File: config.mk
export PLATFORM = ihp-sg13g2
export DESIGN_NAME = inv_mix_column
export DESIGN_NICKNAME = d
export VERILOG_FILES = /design/src/rtl/inv_mix_column.sv
export SDC_FILE = /design/constraint.sdc
export NUM_CORES = 1
export LEC_CHECK = 0
export ABC_AREA = 1
export BUFFER_PORTS_ARGS = -buffer_cell sg13g2_buf_2
export CAP_MARGIN = 10
export CORE_AREA = 18 18 81 84
export DETAILED_ROUTE_END_ITERATION = 8
export DIE_AREA = 0 0 99 102
export PLACE_DENSITY_LB_ADDON = 0.12
export SLEW_MARGIN = 20
export SYNTH_ARGS = -nofsm -noshare
export SYNTH_HDL_FRONTEND = slang
export SYNTH_SLANG_ARGS = --single-unit
File: constraint.sdc
create_clock -name clk -period 1.59 [get_ports clk]
set_clock_uncertainty 0.05 [all_clocks]
set_input_delay 0.0795 -clock clk [delete_from_list [all_inputs] [get_ports clk]]
set_output_delay 0.0795 -clock clk [all_outputs]
set_load 0.02 [all_outputs]
File: src/rtl/inv_mix_column.sv
// AES (Inv)MixColumns on a single 32-bit column, computed as a short
// multi-cycle pipeline of xtime doublings followed by one XOR-combine step.
// INVERSE=1 yields InvMixColumns, INVERSE=0 forward MixColumns; both use the
// same state sequence so latency is identical.
module inv_mix_column #(
  parameter int INVERSE = 1
) (
  input  logic        clk,
  input  logic        rst,
  input  logic        in_valid,
  output logic        in_ready,
  input  logic [31:0] col_in,
  output logic        out_valid,
  input  logic        out_ready,
  output logic [31:0] col_out
);

  typedef enum logic [2:0] {
    IDLE,
    X2,
    X4,
    X8,
    COMB,
    HOLD
  } state_t;

  // Index 0 of each packed array is the most significant byte (row 0).
  typedef logic [0:3][7:0] column_t;

  state_t  state;
  column_t a;
  column_t t2;
  column_t t4;
  column_t t8;

  column_t nx_t2;
  column_t nx_t4;
  column_t nx_t8;
  column_t inv_res;
  column_t fwd_res;
  column_t comb_res;

  // Multiply by x in GF(2^8) modulo 0x11B; the result stays 8 bits wide.
  function automatic logic [7:0] xtime(input logic [7:0] x);
    return {x[6:0], 1'b0} ^ (x[7] ? 8'h1b : 8'h00);
  endfunction

  assign in_ready = (state == IDLE);

  // Doubling stages and the two candidate combine results, all from registers.
  always_comb begin
    // NOTE: every always_comb output gets a default first so no latch is inferred.
    nx_t2   = '0;
    nx_t4   = '0;
    nx_t8   = '0;
    inv_res = '0;
    fwd_res = '0;
    for (int i = 0; i < 4; i++) begin
      nx_t2[i] = xtime(a[i]);
      nx_t4[i] = xtime(t2[i]);
      nx_t8[i] = xtime(t4[i]);
    end
    for (int i = 0; i < 4; i++) begin
      // b_i = 14a_i ^ 11a_(i+1) ^ 13a_(i+2) ^ 9a_(i+3)
      inv_res[i] = (t8[i] ^ t4[i] ^ t2[i])
                 ^ (t8[2'(i + 1)] ^ t2[2'(i + 1)] ^ a[2'(i + 1)])
                 ^ (t8[2'(i + 2)] ^ t4[2'(i + 2)] ^ a[2'(i + 2)])
                 ^ (t8[2'(i + 3)] ^ a[2'(i + 3)]);
      // b_i = 2a_i ^ 3a_(i+1) ^ a_(i+2) ^ a_(i+3)
      fwd_res[i] = t2[i]
                 ^ (t2[2'(i + 1)] ^ a[2'(i + 1)])
                 ^ a[2'(i + 2)]
                 ^ a[2'(i + 3)];
    end
    comb_res = (INVERSE != 0) ? inv_res : fwd_res;
  end

  // Control FSM and datapath registers; reset aborts any column in flight.
  always_ff @(posedge clk or posedge rst) begin
    if (rst) begin
      state     <= IDLE;
      a         <= '0;
      t2        <= '0;
      t4        <= '0;
      t8        <= '0;
      col_out   <= '0;
      out_valid <= 1'b0;
    end else begin
      // NOTE: sequential state uses non-blocking assignments so all registers update together.
      case (state)
        IDLE: begin
          if (in_valid) begin
            a     <= col_in;
            state <= X2;
          end
        end
        X2: begin
          t2    <= nx_t2;
          state <= X4;
        end
        X4: begin
          t4    <= nx_t4;
          state <= X8;
        end
        X8: begin
          t8    <= nx_t8;
          state <= COMB;
        end
        COMB: begin
          col_out   <= comb_res;
          out_valid <= 1'b1;
          state     <= HOLD;
        end
        HOLD: begin
          if (out_ready) begin
            out_valid <= 1'b0;
            state     <= IDLE;
          end
        end
        default: state <= IDLE;
      endcase
    end
  end

endmodule

Yosys cells after proc, flatten, opt, wreduce, memory -nomap -nowiden

Cells that the tools add are included.

Register bits after elaboration: 4
Bits in latches: 0
Memory bits (writable): 0
Memory bits (read-only): 0
Input bits: 36
Output and inout bits: 34
Word-level logic and storage cells: 18
Memories: 0

$add $sub $neg: 0
Multiply operators: 0
Divide/modulo/power cells: 0
$lt $le $gt $ge: 0
Equal/unequal tests: 7
Shifts and indexed selects: 0
Muxes and demuxes: 5
Bitwise operators: 0
Reduce and logical (&&, ||, !) cells: 4

Operators by type and width:

| cell                                                            | count |
|---|---|
| 3-bit case mux with 6 select lines                              | 1 |
| 3-bit by 2-bit == test with 1-bit output, second input constant | 2 |
| 3-bit == test, second input constant                            | 2 |
| 3-bit two-way mux                                               | 2 |
| 2-bit inequality test, second input constant                    | 2 |
| 2-bit AND reduction                                             | 2 |
| 3-bit by 1-bit == test with 1-bit output, second input constant | 1 |
| 3-bit zero test                                                 | 1 |
| 1-bit case mux with 2 select lines                              | 1 |
| 2-bit nonzero test                                              | 1 |
| 1-bit two-way mux                                               | 1 |

Depth between registers and ports, before layout

Gate-level depths: netlist (run 1).

Depth after elaboration: 3
Depth in mapped cells: 5
Mapped depth without buffers: 5

Worst setup path before layout (run 1)

No wires, ideal clock.

Kind: register to register
From: register state[2]
To: register out_valid
Arrival: 433 ps
Setup slack: 986 ps
Stages on the path, launching flop included: 4
Buffers on the path: 0
Cell sequence: dfrbpq_1 nand2_2 o21ai_1 nand2_1

Word-level cells in the longest chain between the ends: 3
Elaborated cells on any way between the ends: 6
Classes of those cells: 3 x eq/ne; 1 x mux; 2 x reduce/logical

RTL lines:

| element                                                                      | line | text |
|---|---|---|
| start: declaration                                                           | 30   | `state_t state;` |
| start signal: assignment                                                     | 81   | `state <= IDLE;` |
| start signal: assignment                                                     | 94   | `state <= X2;` |
| start signal: assignment                                                     | 99   | `state <= X4;` |
| 3-bit == test                                                                | 90   | `case (state)` |
| 2-bit inequality test (no source line) or 2-bit nonzero test (tied branches) | -    |  |
| 2-bit AND reduction (no source line)                                         | -    |  |
| end signal: assignment                                                       | 87   | `out_valid <= 1'b0;` |
| end signal: assignment                                                       | 111  | `out_valid <= 1'b1;` |
| end signal: assignment                                                       | 116  | `out_valid <= 1'b0;` |
| end: declaration                                                             | 13   | `output logic out_valid,` |

Several ways; a longest one is shown, not always the timed one.
A chain may end at the register's enable or synchronous reset.

Worst setup path after layout (run 1)

From: register state[0]
To: output port in_ready

Word-level cells in the longest chain between the ends: 1

RTL lines:

| element          | line | text |
|---|---|---|
| 3-bit zero test  | 48   | `assign in_ready = (state == IDLE);` |
| end: declaration | 11   | `output logic in_ready,` |

Every way passes these cells.

==> results_dict.tcl, run 1 <==
set metrics [dict create \
    routedWlPerCell_um 20.17 \
    num_vias 228 \
    die_area_um2 10100 \
    ys_warn_count 1 \
    nNetsFinal 107 \
    dp_hpwl_um 1264 \
    drtIter0Drc 7 \
    p_int_w 0.0002939 \
    cts-root-buf "buf_2" \
    fin_crit_sh 0.4945 \
    p_sw_w 0.0001721 \
    arrival_ps 660 \
    finalCriticalPeriod_ps 786.2 \
    netSwitchingFraction 0.3691 \
    start_kind "flip-flop" \
    clock-sinks 4 \
    rows 17 \
    finalHoldViolCount 0 \
    area_growth_pct 10.23 \
    cts_buffers 3 \
    ctsHoldBuffers 0 \
    ios 70 \
    critPathMaxFanout 5 \
    netlist_area_um2 638.7 \
    tritoncts "done" \
    path_class "reg2out" \
    ant_nets 0 \
    grt_max_degree 7 \
    grt_overflow 0 \
    synth_top_area_frac 0.3636 \
    grt_util_all_layers 0.01992 \
    cts.htree.levels 1 \
    cts_resized 0 \
    fmax_mhz 1272 \
    first_global_vias 277 \
    ir_drop_mv 2.114 \
    die_h_um 102 \
    clockBufferDepth 2 \
    path_clk_slew_ps 30 \
    metal2_length_um 738 \
    wl_metal3_um 654 \
    slew_headroom 0.9488 \
    ys_seq_area_frac 0.3068 \
    dr_wl_metal4_um 0 \
    instances_no_fill 69 \
    die_w_um 99 \
    worst-slew-pin-transition_ps 128.5 \
    yosys_register_bits 4 \
    p_leak_nw 205.8 \
    taps 0 \
    worstSetupEndpointType "output port" \
    seq_power_share 0.515 \
    fin_setup_tns_ps 0 \
    viasPerCell 3.304 \
    grt_pass1_wl_um 2008 \
    place_inst 66 \
    slew_violations 0 \
    synth_area_per_cell_um2 10.30 \
    status "finished clean" \
    core_um2 4010 \
    hold_slack_ps 100.9 \
    start_util 0.1593 \
    yosysUniqueCellTypes 13 \
    required_ps 1460 \
    p_comb_frac 0.351 \
    gp_congestion 0.5260 \
    syn-instance-count 62 \
    power_density_nw_per_um2 662.3 \
    num_antenna_cells 0 \
    first_pass_iters 2 \
    synth_flop_cell "dfrbpq_1" \
    insertion_delay_ps 130 \
    finalSetupViolations 0 \
    p_clk_frac 0.134 \
    wl_um 1392 \
    drv_cap 0 \
    drc 0 \
    antenna_found_initial 0 \
    synth_area_leaders "buf_1, dfrbpq_1, nor2_1" \
    layout-drive-gt1-share 0.1884 \
    synth_area_leader_cell "buf_1" \
    min_path_type "in2reg" \
    postCtsSetupBuffers 0 \
    final_util 0.1756 \
    drv_fanout 0 \
    grt_setup_unrepaired "false" \
    port_buffers 5 \
]
## critical path, cell delays in order, from the launching register on
cell	delay (ps)
dfrbpq_1	210
inv_1	60
nand2_1	80
nor2_1	70
buf_2	110
## path summary, 6_finish.rpt
kind | startpoint | end | slack [ps] | depth (start not counted)
worst max-delay path | state[0]$_DFFE_PP0P_ | in_ready | 800 | 4
worst min register to register | out_valid$_DFFE_PP0P_ | out_valid$_DFFE_PP0P_ | 250 | 2
max in group asynchronous | rst | state[0]$_DFFE_PP0P_ | 1300 | 2
worst min-delay path | in_valid | state[0]$_DFFE_PP0P_ | 100 | 3
worst max register to register | state[2]$_DFFE_PP0P_ | state[0]$_DFFE_PP0P_ | 920 | 4
min in group asynchronous | rst | state[2]$_DFFE_PP0P_ | 170 | 2
## state kept, by name (all words and copies together) (netlist names)
register   flops
state          3
out_valid      1
## layer usage
metal   global-route usage  vias up  share of wire
Metal3             0.03790        0           0.47
Metal1                   -      140              -
Metal2             0.04184       88           0.53
Metal4                   0        0              0
Metal5                   0        -              0
## kinds of logic (layout without fill, tap and decap cells)
kind of cell,Yosys count,count (layout),synth area share
AOI/OAI and AO/OA,3,3,0.04261
buffers and inverters,39,15,0.4318
DFF,4,4,0.3068
other,1,32,0.01136
and+or+nand+nor,15,15,0.2074
## layout by cell type (no fill, tap or decap), drive strengths merged
| cell type | count |
|---|---|
| tielo | 32 |
| buf | 8 |
| inv | 7 |
| nor2 | 6 |
| nand2 | 6 |
| dfrbpq | 4 |
| nand3 | 2 |
| o21ai | 2 |
| nor3 | 1 |
| a21oi | 1 |
## power by group through the flow
stage / sequential (W) / combinational, W / clock (W)
detailed placement: 0.000242 / 0.000163 / 0
global placement: 0.000245 / 0.000165 / 0
floorplan: 0.000241 / 0.000132 / 0
CTS: 0.000241 / 0.000164 / 0.0000647
global route: 0.000248 / 0.000186 / 0.0000712
finish: 0.000240 / 0.000164 / 0.0000624
## area by class of cell
class / instances / area [um^2]
fillers: 305 / 3306
tie cells: 32 / 232.2
flip-flops and latches: 4 / 196.0
multi-input cells: 18 / 159.7
clock buffers: 3 / 27.22
inverters: 7 / 43.55
repair buffers: 5 / 45.36
## cells in the mapped netlist (2+ instances only)
cell type,count
buf_1,32
dfrbpq_1,4
inv_1,6
nand2_1,4
nand2_2,2
nand3_1,2
nor2_1,5
o21ai_1,2
## metrics by stage
step / power (W) / worst slack (ps) / cell area [um^2]
global placement: 0.0004103 / 880.5 / 676.8
floorplan: 0.0003738 / 985.6 / 863.7
finish: 0.0004662 / 803.8 / 704.0
CTS: 0.0004697 / 788.7 / 704.0
global route: 0.0005050 / 702.7 / 704.0
detailed placement: 0.0004051 / 919.6 / 676.8
No activity file was read; power rests on OpenSTA's default activity.
==> run 2, diff against run 1 <==
==> constraint.sdc (replaced) <==
create_clock -name clk -period 0.8 [get_ports clk]
set_clock_uncertainty 0.05 [all_clocks]
set_input_delay 0.04 -clock clk [delete_from_list [all_inputs] [get_ports clk]]
set_output_delay 0.04 -clock clk [all_outputs]
set_load 0.02 [all_outputs]
==> run 2 against run 1 <==
Against the previous run: clock power rose by 99%; register-to-register slack got worse by 790 ps; die area stayed put; hold slack lost 38 ps; final area rose by 1.0%; global-route usage unchanged; combinational power increased by 100%; core utilization is 0.18 points higher; wire length is 0.14% higher; setup slack worse by 710 ps; sequential share of layout area increased by 0.23 points; power increased by 100%; critical endpoint unchanged.
==> results_dict.tcl, run 2 (synthesis gave the netlist of run 1 again) <==
set metrics [dict create \
    cts_buffers 3 \
    die_area_um2 10100 \
    slew_headroom 0.9486 \
    port_buffers 5 \
    start_util 0.1593 \
    status "finished clean" \
    grtUsagemetal3 0.03790 \
    worst-slew-pin-transition_ps 128.9 \
    p_leak_nw 205.6 \
    area_growth_pct 11.36 \
    path_class "reg2out" \
    largest-register "state" \
    core_um2 4010 \
    die_h_um 102 \
    grt_util_all_layers 0.01992 \
    register_area_um2 199.6 \
    num_antenna_cells 0 \
    p_sw_w 0.0003474 \
    max_stage_delay_ps 200 \
    p_int_w 0.0005976 \
    instances_no_fill 69 \
    clock-sinks 4 \
    place_inst 66 \
    crit_family "flip-flops" \
    seq_power_share 0.515 \
    min_path_type "in2reg" \
    antenna_found_initial 0 \
    ir_drop_mv 4.311 \
    die_w_um 99 \
    first_pass_iters 2 \
    multiInputGateArea_um2 163.3 \
    finalSetupViolations 0 \
    dp_hpwl_um 1264 \
    insertion_delay_ps 130 \
    grt_setup_unrepaired "false" \
    metal2_length_um 739 \
    rows 17 \
    num_vias 228 \
    finalHoldViolCount 0 \
    ant_nets 0 \
    fillers 305 \
    post_dp_cell_area_um2 676.8 \
    start_kind "flip-flop" \
    fin_setup_tns_ps 0 \
    cp_cell_sequence "inv_1 > nand2_2 > nor2_1 > buf_2" \
    grt_max_degree 7 \
    largest_reg_flops 3 \
    reg_top3 "state (3), out_valid (1)" \
    gp_congestion 0.5260 \
    grt_use_metal2 0.04184 \
    fin_crit_sh 0.8853 \
    final_cell_mix "tielo, buf_2, inv_1" \
    layout-drive-gt1-share 0.2319 \
    wl_um 1394 \
    grt-busiest-layer "Metal2" \
    use_metal4 0 \
    drc 0 \
    final_common_cell "tielo" \
    cts.htree.levels 1 \
    dr_wl_metal4_um 0 \
    finalCriticalPeriod_ps 708.2 \
    routedWlPerCell_um 20.20 \
    required_ps 710 \
    p_clk_frac 0.131 \
    grt_overflow 0 \
    drtIter0Drc 7 \
    arrival_ps 620 \
    cts-root-buf "buf_2" \
    taps 0 \
    critPathMaxFanout 5 \
    path_clk_slew_ps 30 \
    worstSetupEndpointType "output port" \
    design_area_um2 711.2 \
    drv_cap 0 \
    first_global_vias 277 \
    postCtsSetupBuffers 0 \
    wl_metal3_um 655 \
    drv_fanout 0 \
    clockBufferDepth 2 \
    p_comb_frac 0.353 \
    timing.critical_path.buf_inv 2 \
    viasPerCell 3.304 \
    power_density_nw_per_um2 1329 \
    tritoncts "done" \
    netSwitchingFraction 0.3675 \
    ios 70 \
    fmax_mhz 1412 \
    slew_violations 0 \
    grt_pass1_wl_um 2008 \
    crit_slowest_cell "dfrbpq_2" \
    nNetsFinal 107 \
]
run 2: changes by cell type in the layout (fill, tap and decap cells not counted):
cell      change
nand2_1       -1
nand2_2       +1
dfrbpq_2      +2
dfrbpq_1      -2
run 2: power by group through the flow:
stage | Sequential, W | Combinational (W) | Clock [W]
after floorplan | 0.000480 | 0.000263 | 0
final | 0.000487 | 0.000334 | 0.000124
after CTS | 0.000479 | 0.000326 | 0.000129
after global placement | 0.000487 | 0.000328 | 0
after detailed placement | 0.000481 | 0.000324 | 0
after global routing | 0.000503 | 0.000379 | 0.000142
run 2: timing repair:
item | 4_1_cts | 5_1_grt
resized for setup | 0 | 3
endpoints found under the setup margin | 0 | 1
hold buffers | 0 | 0
run 2: final timing paths:
check                      cells past startpoint  slack (ps)                     to                   from
setup / recovery                               4          90               in_ready   state[0]$_DFFE_PP0P_
hold reg to reg                                2         250  out_valid$_DFFE_PP0P_  out_valid$_DFFE_PP0P_
min in group asynchronous                      2         130   state[1]$_DFFE_PP0P_                    rst
setup reg to reg                               4         130   state[0]$_DFFE_PP0P_   state[2]$_DFFE_PP0P_
hold / removal                                 3          60   state[0]$_DFFE_PP0P_               in_valid
max in group asynchronous                      2         550   state[0]$_DFFE_PP0P_                    rst
run 2: area by class of cell:
type | instances | area share
clock buffer | 3 | 0.03827
timing repair buffer | 5 | 0.06378
multi-input combinational | 18 | 0.2296
tie | 32 | 0.3265
inverter | 7 | 0.06122
sequential | 4 | 0.2806
run 2: worst reg2reg max path, delay by kind of cell (launching register included):
family           cells  stage delay [ps]
flip-flops           1              250
AND/OR/NAND/NOR      4              250
run 2: per-layer routing:
metal,up-vias,part of all wire
Metal1,138,-
Metal2,90,0.53
Metal3,0,0.47
Metal4,0,0
Metal5,-,0
run 2: stage by stage:
step                      utilization  power [W]  setup WS (ps)  hold WS (ps)
after floorplan                     -  0.0007429          195.6         118.6
after detailed placement       0.1688  0.0008052          129.6         207.9
after global placement         0.1688  0.0008155          90.48         219.3
after CTS                      0.1756  0.0009335          38.22         65.15
final                          0.1774  0.0009452          91.77         63.21
after global routing           0.1774   0.001023          10.34         58.06
==> run 3, diff against run 2 <==
--- a/config.mk
+++ b/config.mk
@@ -6,7 +6,7 @@
 export NUM_CORES = 1
 export LEC_CHECK = 0
 export ABC_AREA = 1
-export BUFFER_PORTS_ARGS = -buffer_cell sg13g2_buf_2
+export BUFFER_PORTS_ARGS = -buffer_cell sg13g2_buf_1
 export CAP_MARGIN = 10
 export CORE_AREA = 18 18 81 84
 export DETAILED_ROUTE_END_ITERATION = 8
==> run 3 against run 2 <==
Against the previous run: flip-flop and latch count is the same; power decreased by 1.1%; global-route usage is 0.063 points higher; sequential power about the same; first-iteration DRC count is 29% lower; maximum frequency is essentially flat; wire length fell by 0.43%; setup slack about the same; largest power group unchanged.
==> results_dict.tcl, run 3 (synthesis gave the netlist of run 1 again) <==
set metrics [dict create \
    hold_path_depth 3 \
    register_area_um2 199.6 \
    first_global_vias 286 \
    grt_util_all_layers 0.02055 \
    power_density_nw_per_um2 1328 \
    path_class "reg2out" \
    start_util 0.1593 \
    drtIter0Drc 5 \
    largest_reg_flops 3 \
    reg2reg_slack_ps 130 \
    fin_setup_tns_ps 0 \
    start_kind "flip-flop" \
    fillers 307 \
    status "finished clean" \
    p_leak_nw 204.5 \
    worstSetupEndpointType "output port" \
    num_antenna_cells 0 \
    critPathMaxFanout 5 \
    finalHoldViolCount 0 \
    area_growth_pct 10.23 \
    first_pass_iters 4 \
    ant_nets 0 \
    clock-sinks 4 \
    fmax_mhz 1412 \
    grt_pass1_wl_um 2095 \
    slew_headroom 0.9468 \
    drv_fanout 0 \
    drc 0 \
    wl_um 1388 \
    reg_top3 "state (3), out_valid (1)" \
    port_buffers 5 \
    nNetsFinal 107 \
    routedWlPerCell_um 20.12 \
    p_sw_w 0.0003438 \
    rr_worst_depth 3 \
    rows 17 \
    largest-register "state" \
    grt_overflow 0 \
    core_um2 4010 \
    gp_congestion 0.5261 \
    slew_violations 0 \
    p_int_w 0.0005912 \
    final_cell_mix "tielo, inv_1, nor2_1" \
    viasPerCell 3.391 \
    cts-root-buf "buf_2" \
    die_w_um 99 \
    seq_power_share 0.519 \
    arrival_ps 620 \
    num_vias 234 \
    cts.htree.levels 1 \
    hp-start "in_valid" \
    ios 70 \
    cts_buffers 3 \
    reg2reg_from "state[2]$_DFFE_PP0P_" \
    netSwitchingFraction 0.3676 \
    p_clk_frac 0.131 \
    fin_crit_sh 0.8854 \
    taps 0 \
    tritoncts "done" \
    hold_slack_ps 71.88 \
    antenna_found_initial 0 \
    worst-slew-pin-transition_ps 133.3 \
    postCtsSetupBuffers 0 \
    ctsHoldBuffers 0 \
    insertion_delay_ps 130 \
    required_ps 710 \
    layout-drive-gt1-share 0.1739 \
    finalCriticalPeriod_ps 708.3 \
    min_path_type "in2reg" \
    ir_drop_mv 4.493 \
    min_to "state[0]$_DFFE_PP0P_" \
    p_comb_frac 0.349 \
    grt_max_degree 7 \
    final_util 0.1756 \
    finalSetupViolations 0 \
    worst_r2r_endpoint "out_valid$_DFFE_PP0P_" \
    dp_hpwl_um 1261 \
    die_area_um2 10100 \
    grt_setup_unrepaired "false" \
    multiInputGateArea_um2 163.3 \
    final_common_cell "tielo" \
    clockBufferDepth 2 \
    drv_cap 0 \
    path_clk_slew_ps 30 \
    die_h_um 102 \
]
-- run 3: changes by cell type in the layout (fill, tap and decap cells not counted) --
cell / previous run / this run
buf_1: 0 / 4
buf_2: 8 / 4
-- run 3: cell type report --
cell class / count / area share
clock buffer: 3 / 0.03866
timing repair buffer: 5 / 0.05412
inverter: 7 / 0.06186
sequential: 4 / 0.2835
tie: 32 / 0.3299
multi-input combinational: 18 / 0.2320
-- run 3: worst max-delay path, stage by stage, from the launching register on --
cell	delay, ps
dfrbpq_2	200
inv_1	60
nand2_2	60
nor2_1	60
buf_2	110
-- run 3: power groups by stage --
stage	clock [W]	sequential (W)	combinational (W)
2_1_floorplan	0	0.000480	0.000263
5_1_grt	0.000144	0.000501	0.000378
3_3_place_gp	0	0.000488	0.000317
4_1_cts	0.000129	0.000478	0.000312
6_report	0.000123	0.000485	0.000327
3_5_place_dp	0	0.000480	0.000311
-- run 3: per-layer routing --
metal	up-vias	wire (um)	share of wire	track usage
Metal5	-	0	0	0
Metal4	0	7	0.0050	0
Metal3	3	661	0.48	0.03790
Metal2	93	719	0.52	0.04466
Metal1	138	-	-	-
-- run 3: worst max path at each step --
stage                                  endpoint  slack [ps]                  from
after floorplan           out_valid$_DFFE_PP0P_         200  state[2]$_DFFE_PP0P_
after global placement     state[0]$_DFFE_PP0P_          80  state[2]$_DFFE_PP0P_
after detailed placement   state[0]$_DFFE_PP0P_         120  state[2]$_DFFE_PP0P_
after CTS                              in_ready          20  state[0]$_DFFE_PP0P_
after global routing                   in_ready           7  state[0]$_DFFE_PP0P_
final                                  in_ready          90  state[0]$_DFFE_PP0P_
-- run 3: repair_timing --
item                       in CTS  in global routing
setup endpoints to repair       0                  1
resized for setup               0                  4
hold endpoints to repair        0                  0
-- run 3: metrics by stage --
step | setup WS, ps | total power, W | cell area, um^2 | cells
after floorplan | 195.6 | 0.0007429 | 863.7 | 93
after global placement | 84.45 | 0.0008047 | 667.7 | 66
after detailed placement | 125.0 | 0.0007909 | 667.7 | 66
after CTS | 19.98 | 0.0009191 | 694.9 | 69
after global routing | 7.481 | 0.001024 | 704.0 | 69
final | 91.70 | 0.0009352 | 704.0 | 69
